### src/rtl/pixel_stream_src.sv
// Frame-RAM to bit-stream source for a NeoPixel encoder: fetches led_count pixel words,
// shifts them out over a valid/ready bit handshake, then holds the latch gap.
`timescale 1ns/1ps
module pixel_stream_src #(
  parameter int ADDR_W     = 6,
  parameter int WORD_W     = 32,
  parameter int PIX_BITS   = 24,
  parameter int RD_LAT     = 2,
  parameter int GAP_CYCLES = 10200,
  parameter int MSB_FIRST  = 1
) (
  input  logic              clk,
  input  logic              Rst_n,
  input  logic              start,
  input  logic              loop,
  input  logic              abort,
  input  logic [ADDR_W:0]   led_count,
  output logic              ram_rd_en,
  output logic [ADDR_W-1:0] ram_addr,
  input  logic [WORD_W-1:0] ram_q,
  output logic              bit_data,
  output logic              bit_valid,
  input  logic              bit_ready,
  output logic              bit_last,
  output logic              busy,
  output logic              frame_done,
  output logic [ADDR_W-1:0] cur_pix
);

  localparam int DEPTH = 1 << ADDR_W;
  localparam int CNT_W = ADDR_W + 1;
  localparam int BIT_W = $clog2(PIX_BITS + 1);
  localparam int GAP_W = $clog2(GAP_CYCLES + 1);
  localparam logic [CNT_W-1:0] DEPTH_C  = CNT_W'(DEPTH);
  localparam logic [BIT_W-1:0] LAST_BIT = BIT_W'(PIX_BITS - 1);
  localparam logic [GAP_W-1:0] GAP_LAST = GAP_W'(GAP_CYCLES - 1);

  typedef enum logic [1:0] {S_IDLE, S_RUN, S_GAP} state_t;

  state_t              state_q, state_d;
  logic [CNT_W-1:0]    count_q;
  logic [CNT_W-1:0]    fetch_q;
  logic [CNT_W-1:0]    pix_q;
  logic [RD_LAT-1:0]   rd_pipe_q;
  logic [PIX_BITS-1:0] sh_q;
  logic                sh_valid_q;
  logic [PIX_BITS-1:0] hold_q;
  logic                hold_valid_q;
  logic [BIT_W-1:0]    bit_cnt_q;
  logic [GAP_W-1:0]    gap_q;

  logic [CNT_W-1:0]    count_lim;
  logic [PIX_BITS-1:0] pix_word;
  logic abort_now, frame_begin, xfer, pix_end, last_pix, frame_end, gap_end;
  logic rd_issue, rd_land, land_to_sh, land_to_hold;

  assign count_lim   = (led_count > DEPTH_C) ? DEPTH_C : led_count;
  assign pix_word    = ram_q[PIX_BITS-1:0];
  assign abort_now   = abort && (state_q != S_IDLE);
  assign frame_begin = (state_d == S_RUN) && (state_q != S_RUN);
  assign xfer        = sh_valid_q && bit_ready;
  assign pix_end     = xfer && (bit_cnt_q == LAST_BIT);
  assign last_pix    = (pix_q == count_q - CNT_W'(1));
  assign frame_end   = pix_end && last_pix;
  assign gap_end     = (state_q == S_GAP) && (gap_q == GAP_LAST);
  // Single read in flight, and only when there is somewhere to put the word.
  assign rd_issue    = (state_q == S_RUN) && !(|rd_pipe_q) && !hold_valid_q && (fetch_q < count_q);
  assign rd_land     = rd_pipe_q[RD_LAT-1];
  assign land_to_sh  = rd_land && (!sh_valid_q || (pix_end && !hold_valid_q));
  assign land_to_hold = rd_land && !land_to_sh;

  generate
    if (PIX_BITS < WORD_W) begin : g_hi
      logic unused_ram_hi;
      assign unused_ram_hi = ^ram_q[WORD_W-1:PIX_BITS];
    end
  endgenerate

  always_ff @(posedge clk or negedge Rst_n) begin
    if (!Rst_n) state_q <= S_IDLE;
    else        state_q <= state_d;
  end

  always_comb begin
    state_d = state_q;
    case (state_q)
      S_IDLE:  if (start && (led_count != '0)) state_d = S_RUN;
      S_RUN:   if (frame_end) state_d = S_GAP;
      S_GAP:   if (gap_end) state_d = (loop && (led_count != '0)) ? S_RUN : S_IDLE;
      default: state_d = S_IDLE;
    endcase
    if (abort_now) state_d = S_IDLE;
  end

  always_comb begin
    ram_rd_en  = rd_issue;
    ram_addr   = fetch_q[ADDR_W-1:0];
    busy       = (state_q != S_IDLE);
    bit_valid  = sh_valid_q;
    bit_data   = (MSB_FIRST != 0) ? sh_q[PIX_BITS-1] : sh_q[0];
    bit_last   = sh_valid_q && last_pix && (bit_cnt_q == LAST_BIT);
    frame_done = gap_end && !abort;
    cur_pix    = pix_q[ADDR_W-1:0];
  end

  always_ff @(posedge clk or negedge Rst_n) begin
    if (!Rst_n) begin
      count_q      <= '0;
      fetch_q      <= '0;
      pix_q        <= '0;
      rd_pipe_q    <= '0;
      sh_q         <= '0;
      sh_valid_q   <= 1'b0;
      hold_q       <= '0;
      hold_valid_q <= 1'b0;
      bit_cnt_q    <= '0;
      gap_q        <= '0;
    end else if (abort_now || frame_begin) begin
      // Dropping rd_pipe_q here discards any word still in flight.
      fetch_q      <= '0;
      pix_q        <= '0;
      rd_pipe_q    <= '0;
      sh_valid_q   <= 1'b0;
      hold_valid_q <= 1'b0;
      bit_cnt_q    <= '0;
      gap_q        <= '0;
      if (frame_begin) count_q <= count_lim;
    end else begin
      rd_pipe_q <= RD_LAT'({rd_pipe_q, rd_issue});
      if (rd_issue) fetch_q <= fetch_q + CNT_W'(1);
      gap_q <= ((state_q == S_GAP) && !gap_end) ? gap_q + GAP_W'(1) : '0;

      if (pix_end) begin
        bit_cnt_q <= '0;
        if (!last_pix) pix_q <= pix_q + CNT_W'(1);
        if (hold_valid_q) begin
          sh_q         <= hold_q;
          hold_valid_q <= 1'b0;
        end else if (!rd_land) begin
          sh_valid_q <= 1'b0;
        end
      end else if (xfer) begin
        sh_q      <= (MSB_FIRST != 0) ? (sh_q << 1) : (sh_q >> 1);
        bit_cnt_q <= bit_cnt_q + BIT_W'(1);
      end

      if (land_to_sh) begin
        sh_q       <= pix_word;
        sh_valid_q <= 1'b1;
      end
      if (land_to_hold) begin
        hold_q       <= pix_word;
        hold_valid_q <= 1'b1;
      end
    end
  end

endmodule

### config.mk
export PLATFORM = asap7
export DESIGN_NAME = pixel_stream_src
export DESIGN_NICKNAME = d
export VERILOG_FILES = /design/src/rtl/pixel_stream_src.sv
export SDC_FILE = /design/constraint.sdc
export NUM_CORES = 1
export LEC_CHECK = 0
export BUFFER_PORTS_ARGS = -buffer_cell BUFx2_ASAP7_75t_R
export CORE_MARGIN = 3
export CORE_UTILIZATION = 54
export CORNER = TC
export DETAILED_ROUTE_END_ITERATION = 12
export PLACE_DENSITY = 0.9
export RECOVER_POWER = 50
export SLEW_MARGIN = 20
export SYNTH_ARGS = -nofsm -noshare
export SYNTH_HDL_FRONTEND = slang
export SYNTH_SLANG_ARGS = --single-unit
### constraint.sdc
# times in ps, capacitances in fF
create_clock -name clk -period 320 [get_ports clk]
set_input_delay 16 -clock clk [delete_from_list [all_inputs] [get_ports clk]]
set_output_delay 16 -clock clk [all_outputs]
set_load 2 [all_outputs]
### asap7_excerpts/config.mk
# Some lines of asap7/config.mk
# The design's config.mk overrides what is set with ?=.
export DONT_USE_CELLS          = *x1p*_ASAP7* *xp*_ASAP7*
export DONT_USE_CELLS          += SDF* ICG*
export MIN_ROUTING_LAYER       ?= M2
export MIN_CLK_ROUTING_LAYER   ?= M4
export MAX_ROUTING_LAYER       ?= M7
### asap7_excerpts/tech.lef
# Some lines of asap7/lef/asap7_tech_1x_201209.lef
LAYER M2
  TYPE ROUTING ;
  DIRECTION HORIZONTAL ;
  WIDTH 0.018 ;
  PITCH 0.045 0.036 ;
END M2
LAYER M3
  TYPE ROUTING ;
  DIRECTION VERTICAL ;
  PITCH 0.036 ;
  WIDTH 0.018 ;
END M3
LAYER M4
  TYPE ROUTING ;
  DIRECTION HORIZONTAL ;
  PITCH 0.048 ;
  WIDTH 0.024 ;
END M4
LAYER M5
  TYPE ROUTING ;
  DIRECTION VERTICAL ;
  PITCH 0.048 ;
  WIDTH 0.024 ;
END M5
LAYER M6
  TYPE ROUTING ;
  DIRECTION HORIZONTAL ;
  PITCH 0.064 ;
  WIDTH 0.032 ;
END M6
LAYER M7
  TYPE ROUTING ;
  DIRECTION VERTICAL ;
  PITCH 0.064 ;
  WIDTH 0.032 ;
  TYPE ROUTING ;
  DIRECTION VERTICAL ;
END M7
# Some lines of asap7/lef/asap7sc7p5t_28_R_1x_220121a.lef
SITE asap7sc7p5t
  CLASS CORE ;
  SIZE 0.054 BY 0.270 ;
END asap7sc7p5t
### asap7_excerpts/setRC.tcl
# Some lines of asap7/setRC.tcl
# Resistance in kohm and capacitance in fF, per um of wire. Final timing uses extracted values instead.
set_layer_rc -layer M2 -resistance 4.62311E-02 -capacitance 1.84542E-01
set_layer_rc -layer M3 -resistance 3.63251E-02 -capacitance 1.53955E-01
set_layer_rc -layer M4 -resistance 2.03083E-02 -capacitance 1.89434E-01
set_layer_rc -layer M5 -resistance 1.93005E-02 -capacitance 1.71593E-01
set_layer_rc -layer M6 -resistance 1.18619E-02 -capacitance 1.76146E-01
set_layer_rc -layer M7 -resistance 1.25311E-02 -capacitance 1.47030E-01
set_wire_rc -signal -resistance 3.23151E-02 -capacitance 1.73323E-01
set_wire_rc -clock -resistance 5.13971E-02 -capacitance 1.44549E-01
### asap7_excerpts/cells.lib
/* Excerpt of the cell library that the flow read, with its values unchanged. Cells: for some kinds
   of gate, the type with the most instances after synthesis of run 1. Some cells of the worst setup
   path after synthesis of run 1 are included. Some of that path's arcs have their delay table, with
   only the index points near the path's slews and loads. Of an arc's conditions, only those that
   set its delay on the path are kept. All files have the units and conditions of the first. Other
   cells, attributes and tables are omitted. */
/* asap7/lib/NLDM/asap7sc7p5t_AO_RVT_TT_nldm_211120.lib.gz */
library (asap7sc7p5t_AO_RVT_TT_nldm_211120) {
  delay_model : table_lookup;
  capacitive_load_unit (1,ff);
  leakage_power_unit : "1pW";
  time_unit : "1ps";
  voltage_unit : "1V";
  input_threshold_pct_fall : 50;
  input_threshold_pct_rise : 50;
  nom_temperature : 25;
  nom_voltage : 0.7;
  output_threshold_pct_fall : 50;
  output_threshold_pct_rise : 50;
  slew_lower_threshold_pct_fall : 10;
  slew_lower_threshold_pct_rise : 10;
  slew_upper_threshold_pct_fall : 90;
  slew_upper_threshold_pct_rise : 90;
  operating_conditions (PVT_0P7V_25C) {
    process : 1;
    temperature : 25;
    voltage : 0.7;
  }
  lu_table_template (delay_template_7x7_x1) {
    variable_1 : input_net_transition;
    variable_2 : total_output_net_capacitance;
  }
  cell (AO21x1_ASAP7_75t_R) {
    area : 0.08748;
    leakage_power () {
      value : 121.333;
    }
    pin (Y) {
      direction : output;
      function : "(A1 * A2) + (B)";
    }
    pin (A1) {
      direction : input;
      capacitance : 0.556025;
    }
    pin (A2) {
      direction : input;
      capacitance : 0.57002;
    }
    pin (B) {
      direction : input;
      capacitance : 0.570737;
    }
  }
  cell (AOI21x1_ASAP7_75t_R) {
    area : 0.11664;
    pin (Y) {
      direction : output;
      function : "(!A1 * !B) + (!A2 * !B)";
      timing () {
        related_pin : "B";
        timing_sense : negative_unate;
        timing_type : combinational;
        when : "(A1 * !A2)";
        cell_rise (delay_template_7x7_x1) {
          index_1 ("5, 10, 20");
          index_2 ("0.36, 0.72");
          values ( \
            "8.80199, 10.2761", \
            "10.3047, 11.7541", \
            "13.0771, 14.8806" \
          );
        }
      }
    }
    pin (A1) {
      direction : input;
      capacitance : 1.11252;
    }
    pin (A2) {
      direction : input;
      capacitance : 0.963289;
    }
    pin (B) {
      direction : input;
      capacitance : 1.13437;
    }
  }
}
/* asap7/lib/NLDM/asap7sc7p5t_INVBUF_RVT_TT_nldm_220122.lib.gz */
library (asap7sc7p5t_INVBUF_RVT_TT_nldm_211120) {
  lu_table_template (delay_template_7x7_x1) {
    variable_1 : input_net_transition;
    variable_2 : total_output_net_capacitance;
  }
  cell (BUFx3_ASAP7_75t_R) {
    area : 0.08748;
    pin (Y) {
      direction : output;
      function : "A";
      timing () {
        related_pin : "A";
        timing_sense : positive_unate;
        timing_type : combinational;
        cell_fall (delay_template_7x7_x1) {
          index_1 ("5, 10, 20");
          index_2 ("1.44, 2.88, 5.76");
          values ( \
            "16.6395, 18.8667, 22.6254", \
            "18.3329, 20.5664, 24.3236", \
            "22.0225, 24.2364, 27.9728" \
          );
        }
      }
    }
    pin (A) {
      direction : input;
      capacitance : 0.62959;
    }
  }
}
/* asap7/lib/NLDM/asap7sc7p5t_OA_RVT_TT_nldm_211120.lib.gz */
library (asap7sc7p5t_OA_RVT_TT_nldm_211120) {
  lu_table_template (delay_template_7x7_x1) {
    variable_1 : input_net_transition;
    variable_2 : total_output_net_capacitance;
  }
  cell (OA211x2_ASAP7_75t_R) {
    area : 0.11664;
    pin (Y) {
      direction : output;
      function : "(A1 * B * C) + (A2 * B * C)";
      timing () {
        related_pin : "C";
        timing_sense : positive_unate;
        timing_type : combinational;
        when : "(A1 * A2 * B)";
        cell_fall (delay_template_7x7_x1) {
          index_1 ("10, 20, 40");
          index_2 ("1.44, 2.88");
          values ( \
            "38.6479, 42.7264", \
            "42.104, 46.1781", \
            "49.774, 53.8421" \
          );
        }
      }
    }
    pin (A1) {
      direction : input;
      capacitance : 0.488092;
    }
    pin (A2) {
      direction : input;
      capacitance : 0.516908;
    }
    pin (B) {
      direction : input;
      capacitance : 0.393812;
    }
    pin (C) {
      direction : input;
      capacitance : 0.404454;
    }
  }
}
/* asap7/lib/NLDM/asap7sc7p5t_SEQ_RVT_TT_nldm_220123.lib */
library (asap7sc7p5t_SEQ_RVT_TT_nldm_220123) {
  lu_table_template (delay_template_7x7) {
    variable_1 : input_net_transition;
    variable_2 : total_output_net_capacitance;
  }
  cell (DFFASRHQNx1_ASAP7_75t_R) {
    area : 0.37908;
    leakage_power () {
      value : 288.555;
    }
    pin (QN) {
      direction : output;
      function : "IQN";
      timing () {
        related_pin : "CLK";
        timing_sense : non_unate;
        timing_type : rising_edge;
        cell_fall (delay_template_7x7) {
          index_1 ("5, 10");
          index_2 ("1.44, 2.88, 5.76");
          values ( \
            "58.133, 67.2161, 80.6453", \
            "59.8579, 68.9454, 82.3745" \
          );
        }
      }
    }
    pin (CLK) {
      direction : input;
      capacitance : 0.462899;
    }
    pin (D) {
      direction : input;
      capacitance : 0.561679;
    }
    pin (RESETN) {
      direction : input;
      capacitance : 0.73979;
    }
    pin (SETN) {
      direction : input;
      capacitance : 1.07945;
    }
    ff (IQN,IQNN) {
      clear : "!SETN";
      clocked_on : "CLK";
      next_state : "!D";
      preset : "!RESETN";
    }
  }
}
/* asap7/lib/NLDM/asap7sc7p5t_SIMPLE_RVT_TT_nldm_211120.lib.gz */
library (asap7sc7p5t_SIMPLE_RVT_TT_nldm_211120) {
  lu_table_template (delay_template_7x7_x1) {
    variable_1 : input_net_transition;
    variable_2 : total_output_net_capacitance;
  }
  cell (AND3x1_ASAP7_75t_R) {
    area : 0.08748;
    leakage_power () {
      value : 100.76;
    }
    pin (Y) {
      direction : output;
      function : "(A * B * C)";
    }
    pin (A) {
      direction : input;
      capacitance : 0.589755;
    }
    pin (B) {
      direction : input;
      capacitance : 0.553015;
    }
    pin (C) {
      direction : input;
      capacitance : 0.55229;
    }
  }
  cell (AND4x2_ASAP7_75t_R) {
    area : 0.11664;
    pin (Y) {
      direction : output;
      function : "(A * B * C * D)";
      timing () {
        related_pin : "A";
        timing_sense : positive_unate;
        timing_type : combinational;
        cell_fall (delay_template_7x7_x1) {
          index_1 ("20, 40, 80");
          index_2 ("1.44, 2.88, 5.76");
          values ( \
            "21.8942, 24.8031, 29.8587", \
            "27.7388, 30.7941, 36.0345", \
            "35.5584, 38.8537, 44.294" \
          );
        }
      }
    }
    pin (A) {
      direction : input;
      capacitance : 0.594102;
    }
    pin (B) {
      direction : input;
      capacitance : 0.551155;
    }
    pin (C) {
      direction : input;
      capacitance : 0.548683;
    }
    pin (D) {
      direction : input;
      capacitance : 0.565816;
    }
  }
  cell (NAND2x1_ASAP7_75t_R) {
    area : 0.08748;
    leakage_power () {
      value : 91.2355;
    }
    pin (Y) {
      direction : output;
      function : "(!A) + (!B)";
    }
    pin (A) {
      direction : input;
      capacitance : 0.990183;
    }
    pin (B) {
      direction : input;
      capacitance : 0.990331;
    }
  }
  cell (OR5x1_ASAP7_75t_R) {
    area : 0.11664;
    pin (Y) {
      direction : output;
      function : "(A) + (B) + (C) + (D) + (E)";
      timing () {
        related_pin : "C";
        timing_sense : positive_unate;
        timing_type : combinational;
        cell_fall (delay_template_7x7_x1) {
          index_1 ("10, 20, 40");
          index_2 ("1.44, 2.88");
          values ( \
            "48.6544, 55.9246", \
            "50.6988, 57.9767", \
            "54.5835, 61.8386" \
          );
        }
      }
    }
    pin (A) {
      direction : input;
      capacitance : 0.516661;
    }
    pin (B) {
      direction : input;
      capacitance : 0.469667;
    }
    pin (C) {
      direction : input;
      capacitance : 0.468006;
    }
    pin (D) {
      direction : input;
      capacitance : 0.468636;
    }
    pin (E) {
      direction : input;
      capacitance : 0.505944;
    }
  }
}
; ---- Use of the excerpt's cells after synthesis of run 1
[synth_cells_by_type]
columns = cell_type, n, total_area_um2
row1 = DFFASRHQNx1, 94, 35.634
row2 = NAND2x1, 69, 6.036
row3 = AO21x1, 39, 3.412
row4 = AND3x1, 36, 3.149
row5 = AOI21x1, 29, 3.383
row6 = OA211x2, 27, 3.149
row7 = BUFx3, 8, 0.700
row8 = OR5x1, 4, 0.467
row9 = AND4x2, 1, 0.117
row10 = types not in the excerpt (27), 230, 22.162
row11 = all cells, 537, 78.207

; ---- Cell delays on the worst setup path before layout of run 1
; No wires, ideal clock.
[synth_launch]
path_type = register to register
launch_clk_at_ps = 0.0
[synth_path_arcs]
columns = cell_type, pins, edges, input_transition_ps, load_fF, cell_delay_ps
row1 = DFFASRHQNx1, CLK to QN, rise to fall, 0.0, 3.55, 68.6
row2 = OR2x2, B to Y, fall to fall, 42.4, 0.51, 31.5
row3 = OR5x1, E to Y, fall to fall, 9.1, 1.02, 48.2
row4 = OR5x1, C to Y, fall to fall, 18.7, 1.65, 51.5
row5 = AND4x2, A to Y, fall to fall, 23.1, 2.45, 24.8
row6 = BUFx3, A to Y, fall to fall, 12.5, 3.96, 22.9
row7 = OA211x2, C to Y, fall to fall, 13.6, 1.13, 39.0
row8 = AOI21x1, B to Y, fall to rise, 14.5, 0.56, 12.5
[synth_path_end]
arrival_time_ps = 299.1
required_time_ps = 294.2
setup_slack_ps = -4.9

==> impl_metrics.env, run 1 <==
export IMPL_status="finished with violations"
export IMPL_failed_checks="setup timing"
export IMPL_leakage_uw=0.0853
export IMPL_cts_tree="done"
export IMPL_fillers=557
export IMPL_synth_distinct_cells=36
export IMPL_ioPinCount=63
export IMPL_wl_per_cell_microns=2.14
export IMPL_maxCapViolations=0
export IMPL_reg2reg_from="count_q[3]"
export IMPL_setup_tns_ps=-130
export IMPL_syn2layout_area_growth_pct=30.9
export IMPL_overflow=0
export IMPL_track_usage_pct=6.53
export IMPL_synth_seq_area_share_pct=45.6
export IMPL_io_buffers=54
export IMPL_arrival_ps=348
export IMPL_ys_ff_latch=94
export IMPL_synthCells=537
export IMPL_path_max_fanout=4
export IMPL_fmax_ghz=2.75
export IMPL_cts_buffers=9
export IMPL_yosys_warnings=1
export IMPL_antenna_left=0
export IMPL_p_sw_share_pct=36.5
export IMPL_fin_ws_ps=-43.9
export IMPL_pwr_share_clk_pct=18.3
export IMPL_wl_m3_microns=1040
export IMPL_m2_usage_pct=13.7
export IMPL_die_x_microns=18.0
export IMPL_setup_worst_path_end="bit_last"
export IMPL_drt_iter0_markers=138
export IMPL_rsz0062_at_grt="yes"
export IMPL_powerDensity_mw_per_mm2=11200
export IMPL_grt_busiest_layer="M3"
export IMPL_hold_class="in -> reg"
export IMPL_yosys_top_cells_area="DFFASRHQNx1 46%, NAND2x1 7.7%, OA21x2 4.4%"
export IMPL_final_hold_violation_count=0
export IMPL_worstSetupStartpointType="flop"
export IMPL_finalMaxSlewViolations=0
export IMPL_min_period_ps=364
export IMPL_r2r_cells=9
export IMPL_combPwrFrac_pct=39.6
export IMPL_grt_m3_usage_pct=13.8
export IMPL_end_kind="output pin"
export IMPL_core_area_sq_um=139
export IMPL_cts_sinks=94
export IMPL_drive_gt1_share_pct=44.2
export IMPL_rows=43
export IMPL_die_y_microns=18.0
export IMPL_worst_skew_pair_late_latency_ps=68
export IMPL_crit_start="count_q[3]"
export IMPL_root_buffer="BUFx4"
export IMPL_grt_max_degree=49
export IMPL_clkTransAtPathRegs_ps=31
export IMPL_first_pass_iters=4
export IMPL_wl_m4_microns=262
export IMPL_fin_util_pct=73.6
export IMPL_num_antenna_cells=0
export IMPL_grt_pass1_wl_microns=2810
export IMPL_start_util_pct=56.2
export IMPL_setup_viol=18
export IMPL_intPower_uw=726
export IMPL_drc=0
export IMPL_clockBufferDepth=2
export IMPL_crit_type="reg -> out"
export IMPL_avgViaCountPerCell=7.03
export IMPL_gp_congestion=0.564
export IMPL_m2Wirelength_microns=594
export IMPL_p_sw_uw=417
export IMPL_place_detailed_hpwl_microns=1210
export IMPL_yosysTopAreaCellShare_pct=45.6
export IMPL_avgSynthCellArea_sq_um=0.146
export IMPL_seqPwrFrac_pct=42.1
export IMPL_grt_pass1_vias=5694
export IMPL_clock_skew_final_ps=5.13
export IMPL_worst_slew_pin_slew_ps=218
export IMPL_synth_area_sq_um=78.2
export IMPL_required_ps=304
export IMPL_vias=6381
export IMPL_fp_dieArea_sq_um=325
export IMPL_grtUsagem4_pct=2.51
export IMPL_worstReg2RegEnd="pix_q[6]"
export IMPL_htree_num_levels=3
export IMPL_drt_wl_total_microns=1950
export IMPL_irDropWorstVdd_mv=4.70
export IMPL_final_nets=862
export IMPL_ff2ff_setup_slack_ps=-18
export IMPL_finalCritPeriodShare_pct=114
export IMPL_relSlewSlack_pct=31.8
export IMPL_synth_top_area_cell="DFFASRHQNx1"
Yosys cell counts:
| master | instances |
|---|---|
| AND2x2 | 29 |
| AND3x1 | 36 |
| AND4x1 | 5 |
| AND4x2 | 1 |
| AND5x1 | 6 |
| AO21x1 | 39 |
| AO221x1 | 1 |
| AO22x1 | 2 |
| AO31x2 | 1 |
| AOI211x1 | 2 |
| AOI21x1 | 29 |
| AOI22x1 | 1 |
| BUFx2 | 23 |
| BUFx3 | 8 |
| BUFx4f | 1 |
| BUFx6f | 7 |
| DFFASRHQNx1 | 94 |
| INVx1 | 33 |
| INVx2 | 2 |
| NAND2x1 | 69 |
| NAND3x1 | 3 |
| NOR2x1 | 10 |
| NOR3x1 | 4 |
| OA211x2 | 27 |
| OA21x2 | 34 |
| OA222x2 | 1 |
| OA31x2 | 2 |
| OAI21x1 | 10 |
| OR2x2 | 9 |
| OR3x1 | 19 |
| OR4x1 | 11 |
| OR4x2 | 1 |
| OR5x1 | 4 |
| TIEHIx1 | 1 |
| XNOR2x2 | 8 |
| XOR2x2 | 4 |
kinds of logic after synthesis:
kind of cell    synth area share (%)
compound gates                  20.9
xor+xnor                        2.46
buf+inv                         6.49
flops                           45.6
other cells                   0.0559
simple gates                    24.6
through the flow:
step	setup WS (ps)	power [uW]	hold slack [ps]	area, sq um	std cells
2_1_floorplan	1.27	794	-5.16	82.3	630
3_3_place_gp	-1.72	846	42.9	89.0	770
3_5_place_dp	-5.87	859	43.2	89.0	770
4_1_cts	-41.2	1090	0.122	97.8	867
5_1_grt	-51.5	1180	0.0502	102	908
6_report	-43.9	1140	3.41	102	908
how the worst min path moves through the flow:
stage / cells after the start / endpoint / slack (ps) / startpoint
2_1_floorplan: 0 / bit_cnt_q[0] / -5 / Rst_n
3_5_place_dp: 1 / sh_q[18] / 43 / Rst_n
4_1_cts: 4 / hold_q[15] / 0.1 / ram_q[15]
3_3_place_gp: 1 / hold_q[19] / 43 / Rst_n
6_report: 4 / hold_q[0] / 3 / ram_q[0]
5_1_grt: 4 / hold_q[0] / 0.05 / ram_q[0]
cell usage in the layout, fill, tap and decap left out, types with 28 or more instances in the layout:
master,Yosys,final
INVx1,33,30
BUFx2,23,141
AND2x2,29,28
AOI21x1,29,29
OA21x2,34,34
NAND2x1,69,65
TIEHIx1,1,94
AO21x1,39,39
AND3x1,36,36
DFFASRHQNx1,94,94
BUFx3,8,55
worst max-delay path: stages (launching register included):
cell	delay (ps)
DFFASRHQNx1	76
XNOR2x2	44
OR4x1	37
OA211x2	46
NOR3x2	19
AND5x2	38
BUFx6f	19
flip-flops by register name, indices dropped and copies added, names as in the netlist:
name	flops
gap_q	14
rd_pipe_q	2
fetch_q	7
bit_cnt_q	5
hold_q	24
bit_valid	1
pix_q	7
state_q	2
count_q	7
sh_q	24
hold_valid_q	1
power groups by stage:
stage	logic (uW)	registers (uW)	clock network (uW)
2_1_floorplan	317	477	0
3_3_place_gp	361	485	0
3_5_place_dp	370	489	0
4_1_cts	406	477	209
5_1_grt	471	486	220
6_report	452	482	209
per-layer routing:
layer	share of wire, %	up-vias
M2	31	3470
M5	2.5	0
M1	-	2330
M3	53	535
M4	13	46
M7	0	-
M6	0	0
timing repair:
| action | 4_1_cts | 5_1_grt |
|---|---|---|
| setup endpoints to repair | 29 | 54 |
| hold buffers | 71 | 14 |
| gates cloned | 1 | 8 |
| setup buffers | 10 | 21 |
| resized for setup | 8 | 29 |
| pin swaps | 8 | 25 |
| endpoints found under the hold margin | 106 | 16 |
area by class of cell:
class | instances | area, sq um | area share, %
tie cells | 94 | 4.11 | 4.01
multi-input cells | 371 | 38.6 | 37.7
clock buffers | 10 | 1.12 | 1.10
flip-flops and latches | 94 | 35.6 | 34.8
clock inverters | 6 | 1.05 | 1.03
repair buffers | 212 | 17.7 | 17.3
well taps | 86 | 2.51 | 2.45
inverters | 35 | 1.62 | 1.58
No activity file was read; power rests on OpenSTA's default activity.
==> run 2, diff against run 1 <==
Clock period 320 ps to 333 ps, I/O delays scaled along.
==> impl_metrics.env, run 2 (synthesis gave the netlist of run 1 again) <==
export IMPL_status="finished with violations"
export IMPL_failed_checks="setup timing"
export IMPL_top_regs="hold_q (24), sh_q (24), gap_q (14)"
export IMPL_clkTransAtPathRegs_ps=31
export IMPL_clockBufferDepth=2
export IMPL_hold_end="hold_q[17]"
export IMPL_grt_max_degree=49
export IMPL_gp_congestion=0.558
export IMPL_maxCapViolations=0
export IMPL_final_common_cell="BUFx2"
export IMPL_drc=0
export IMPL_fin_ws_ps=-24.7
export IMPL_crit_type="reg -> out"
export IMPL_final_hold_violation_count=0
export IMPL_root_buffer="BUFx4"
export IMPL_fillers=556
export IMPL_relSlewSlack_pct=32.2
export IMPL_track_usage_pct=6.36
export IMPL_fp_dieArea_sq_um=325
export IMPL_core_area_sq_um=139
export IMPL_hold_depth=4
export IMPL_mostFrequentLayoutCells="124 x BUFx2, 94 x DFFASRHQNx1, 94 x TIEHIx1"
export IMPL_avgViaCountPerCell=7.12
export IMPL_hold_ws_ps=3.19
export IMPL_worst_path_buf_inv=1
export IMPL_hp_start="ram_q[17]"
export IMPL_io_buffers=54
export IMPL_die_x_microns=18.0
export IMPL_leakage_uw=0.0789
export IMPL_worstSetupStartpointType="flop"
export IMPL_wl_m3_microns=954
export IMPL_critPathMaxStageDelay_ps=85
export IMPL_start_util_pct=56.2
export IMPL_clock_skew_final_ps=4.88
export IMPL_arrival_ps=341
export IMPL_powerDensity_mw_per_mm2=11100
export IMPL_ff2ff_setup_slack_ps=1
export IMPL_fmax_ghz=2.80
export IMPL_worstReg2RegEnd="fetch_q[4]"
export IMPL_num_antenna_cells=0
export IMPL_die_y_microns=18.0
export IMPL_first_pass_iters=4
export IMPL_drive_gt1_share_pct=40.9
export IMPL_final_nets=829
export IMPL_worst_slew_pin_slew_ps=217
export IMPL_cp_cell_sequence="AND4x1, XNOR2x2, AO21x1, NOR3x2, AND5x2, BUFx6f"
export IMPL_cts_sinks=94
export IMPL_ioPinCount=63
export IMPL_reg2reg_from="count_q[3]"
export IMPL_r2r_cells=9
export IMPL_vias=6230
export IMPL_grt_pass1_vias=5667
export IMPL_end_kind="output pin"
export IMPL_cp_top_family="simple AND/OR/NAND/NOR gates"
export IMPL_finalMaxSlewViolations=0
export IMPL_min_period_ps=358
export IMPL_cts_buffers=9
export IMPL_overflow=0
export IMPL_drt_wl_total_microns=1860
export IMPL_cts_tree="done"
export IMPL_rsz0062_at_grt="yes"
export IMPL_irDropWorstVdd_mv=5.50
export IMPL_syn2layout_area_growth_pct=26.1
export IMPL_required_ps=316
export IMPL_wl_per_cell_microns=2.13
export IMPL_htree_num_levels=3
export IMPL_setup_viol=1
export IMPL_wl_m4_microns=277
export IMPL_rows=43
export IMPL_worst_skew_pair_late_latency_ps=68
export IMPL_crit_slowest_cell="DFFASRHQNx1"
export IMPL_path_max_fanout=6
export IMPL_m2Wirelength_microns=581
export IMPL_drt_iter0_markers=234
export IMPL_setup_tns_ps=-24.7
export IMPL_hold_class="in -> reg"
export IMPL_place_detailed_hpwl_microns=1170
export IMPL_antenna_left=0
export IMPL_grt_pass1_wl_microns=2760
export IMPL_finalCritPeriodShare_pct=107
## run 2: routing by layer
| metal | global-route usage [%] | vias to the layer above | part of all wire, % |
|---|---|---|---|
| M1 | - | 2261 | - |
| M2 | 13.8 | 3359 | 31 |
| M3 | 13.0 | 553 | 51 |
| M4 | 2.60 | 57 | 15 |
| M5 | 1.58 | 0 | 2.7 |
| M6 | 0 | 0 | 0 |
| M7 | 0 | - | 0 |
## run 2: worst max-delay path by stage
stage                     startpoint  endpoint  slack, ps  cells past startpoint
after floorplan            gap_q[10]  sh_q[10]          8                      7
after global placement     gap_q[10]  sh_q[12]          6                      6
after detailed placement   gap_q[10]  sh_q[19]          4                      6
after CTS                 count_q[1]  bit_last        -25                      6
after global routing      count_q[3]  bit_last        -35                      6
final                     count_q[1]  bit_last        -25                      6
## run 2: what timing repair did
action	in CTS	in global routing
endpoints found under the setup margin	2	51
gates cloned	0	2
setup buffers	11	17
endpoints found under the hold margin	107	0
pin swaps	8	13
hold buffers	71	0
gates resized for setup	4	9
## run 2: per-stage QoR
stage	std cells	worst slack, ps	instance area (sq um)	util [%]	total power (uW)
2_1_floorplan	630	8.15	82.3	-	763
3_3_place_gp	762	6.26	88.5	63.6	809
3_5_place_dp	762	3.52	88.5	63.6	819
4_1_cts	859	-24.5	96.8	69.6	1050
5_1_grt	875	-34.8	98.6	70.9	1120
6_report	875	-24.7	98.6	70.9	1090
## run 2: layout make-up
class / instances / area, sq um / area share [%]
Tie cell: 94 / 4.11 / 4.17
Tap cell: 86 / 2.51 / 2.54
Sequential cell: 94 / 35.6 / 36.1
Inverter: 35 / 1.57 / 1.60
Multi-Input combinational cell: 370 / 38.3 / 38.8
Clock inverter: 4 / 0.437 / 0.443
Timing Repair Buffer: 180 / 14.6 / 14.8
Clock buffer: 12 / 1.50 / 1.52
## run 2: power breakdown
| group | switching [uW] | internal (uW) | leakage (uW) |
|---|---|---|---|
| clock | 123 | 92.1 | 0.00249 |
| combinational | 200 | 216 | 0.0602 |
| sequential | 64.9 | 394 | 0.0162 |
| total | 388 | 703 | 0.0789 |
## run 2: worst register-to-register path, stage by stage, from the launching register on
cell and delay, ps:
DFFASRHQNx1 78, BUFx3 30, INVx2 11, OA222x2 35, AND3x1 29, AOI22x1 21
INVx2 20, BUFx3 21, AND5x1 48, OA21x2 27
==> run 3, diff against run 2 <==
Settings changed: SETUP_SLACK_MARGIN from default to 5.0.
==> impl_metrics.env, run 3 (synthesis gave the netlist of run 1 again) <==
export IMPL_end_kind="output pin"
export IMPL_min_period_ps=358
export IMPL_rows=43
export IMPL_die_y_microns=18.0
export IMPL_cts_buffers=9
export IMPL_grt_max_degree=49
export IMPL_vias=6165
export IMPL_cts_tree="done"
export IMPL_maxCapViolations=0
export IMPL_wl_m4_microns=282
export IMPL_fmax_ghz=2.80
export IMPL_worstSetupStartpointType="flop"
export IMPL_start_util_pct=56.2
export IMPL_finalCritPeriodShare_pct=107
export IMPL_clock_skew_final_ps=4.99
export IMPL_antenna_left=0
export IMPL_failed_checks="setup timing"
export IMPL_cp_cell_sequence="XNOR2x2, OR4x1, OA211x2, NOR3x2, AND5x2, BUFx6f"
export IMPL_clkTransAtPathRegs_ps=31
export IMPL_worst_slew_pin_slew_ps=214
export IMPL_overflow=0
export IMPL_root_buffer="BUFx4"
export IMPL_required_ps=316
export IMPL_num_antenna_cells=0
export IMPL_hp_start="ram_q[17]"
export IMPL_first_pass_iters=4
export IMPL_worst_skew_pair_late_latency_ps=68
export IMPL_ioPinCount=63
export IMPL_worstReg2RegEnd="fetch_q[4]"
export IMPL_io_buffers=54
export IMPL_rsz0062_at_grt="yes"
export IMPL_crit_slowest_cell="DFFASRHQNx1"
export IMPL_setup_viol=1
export IMPL_top_regs="hold_q (24), sh_q (24), gap_q (14)"
export IMPL_m2Wirelength_microns=583
export IMPL_critPathMaxStageDelay_ps=76
export IMPL_final_nets=829
export IMPL_drc=0
export IMPL_fin_util_pct=70.9
export IMPL_fin_ws_ps=-24.8
export IMPL_irDropWorstVdd_mv=5.54
export IMPL_path_max_fanout=4
export IMPL_arrival_ps=341
export IMPL_crit_type="reg -> out"
export IMPL_grt_pass1_vias=5703
export IMPL_powerDensity_mw_per_mm2=11100
export IMPL_leakage_uw=0.0792
export IMPL_place_detailed_hpwl_microns=1170
export IMPL_htree_num_levels=3
export IMPL_relSlewSlack_pct=33.2
export IMPL_ff2ff_setup_slack_ps=4
export IMPL_drive_gt1_share_pct=41.3
export IMPL_gp_congestion=0.558
export IMPL_die_x_microns=18.0
export IMPL_postPlaceCellArea_sq_um=88.5
export IMPL_wl_per_cell_microns=2.12
export IMPL_clockBufferDepth=2
export IMPL_hold_class="in -> reg"
export IMPL_syn2layout_area_growth_pct=26.2
export IMPL_status="finished with violations"
export IMPL_wl_m3_microns=945
export IMPL_r2r_cells=9
export IMPL_grt_pass1_wl_microns=2790
export IMPL_cts_sinks=94
export IMPL_reg2reg_from="count_q[3]"
export IMPL_final_common_cell="BUFx2"
export IMPL_dp_slack_ps=3.52
export IMPL_design_area_sq_um=98.7
export IMPL_mostFrequentLayoutCells="124 x BUFx2, 94 x DFFASRHQNx1, 94 x TIEHIx1"
export IMPL_track_usage_pct=6.46
export IMPL_core_area_sq_um=139
export IMPL_setup_worst_path_end="bit_last"
export IMPL_finalMaxSlewViolations=0
export IMPL_power_uw=1090
export IMPL_fillers=564
export IMPL_drt_wl_total_microns=1860
export IMPL_fp_dieArea_sq_um=325
export IMPL_drt_iter0_markers=243
export IMPL_final_hold_violation_count=0
export IMPL_setup_tns_ps=-24.8
export IMPL_crit_start="count_q[3]"
export IMPL_avgViaCountPerCell=7.05
-- run 3: changes by cell type in the layout (fill, tap and decap cells not counted) --
| cell | delta |
|---|---|
| AND4x2 | +1 |
| AND4x1 | -1 |
| AO22x2 | +1 |
| BUFx16f | +1 |
| AO21x2 | +1 |
| AO22x1 | -1 |
| BUFx12f | -1 |
| AO21x1 | -1 |
-- run 3: per-layer routing --
metal / vias to the layer above / global-route usage, % / part of all wire (%)
M1: 2261 / - / -
M2: 3340 / 14.1 / 31
M3: 520 / 13.2 / 51
M4: 44 / 2.60 / 15
M5: 0 / 1.61 / 2.6
M6: 0 / 0 / 0
M7: - / 0 / 0
-- run 3: how the worst min path moves through the flow --
stage | end | slack (ps) | depth (start not counted)
2_1_floorplan | bit_cnt_q[0] | -5 | 0
3_3_place_gp | hold_q[10] | 45 | 1
3_5_place_dp | hold_q[10] | 45 | 1
4_1_cts | count_q[6] | 2 | 4
5_1_grt | hold_q[17] | 0.09 | 4
6_report | hold_q[17] | 3 | 4
-- run 3: timing repair --
item	in CTS	in global routing
pin swaps	9	14
setup endpoints to repair	19	42
setup buffers	11	17
cloned	1	1
gates resized for setup	5	12
hold buffers	71	0
endpoints found under the hold margin	107	0
-- run 3: area by class of cell --
type                    count  area, sq um  share of cell area (%)
multi-input cells         370         38.3                    38.8
flip-flops and latches     94         35.6                    36.1
repair buffers            180         14.6                    14.8
tie cells                  94         4.11                    4.16
well taps                  86         2.51                    2.54
inverters                  35         1.57                    1.59
clock buffers              12         1.50                    1.52
clock inverters             4        0.437                   0.443
-- run 3: metrics by stage --
stage | cells | hold slack, ps
floorplan | 630 | -4.51
global placement | 762 | 44.9
detailed placement | 762 | 45.0
CTS | 860 | 1.52
global route | 875 | 0.0887
finish | 875 | 2.51
-- run 3: report_power, final --
| part | total (uW) | internal, uW | switching (uW) |
|---|---|---|---|
| logic | 417 | 218 | 199 |
| clock network | 215 | 92.1 | 123 |
| registers | 460 | 394 | 65.3 |
-- run 3: critical path: cells and delay by family (launching register included) --
family          cells  cell delay, ps
flops               1              76
buf+inv             1              19
simple gates        3              87
compound gates      1              45
xor+xnor            1              44
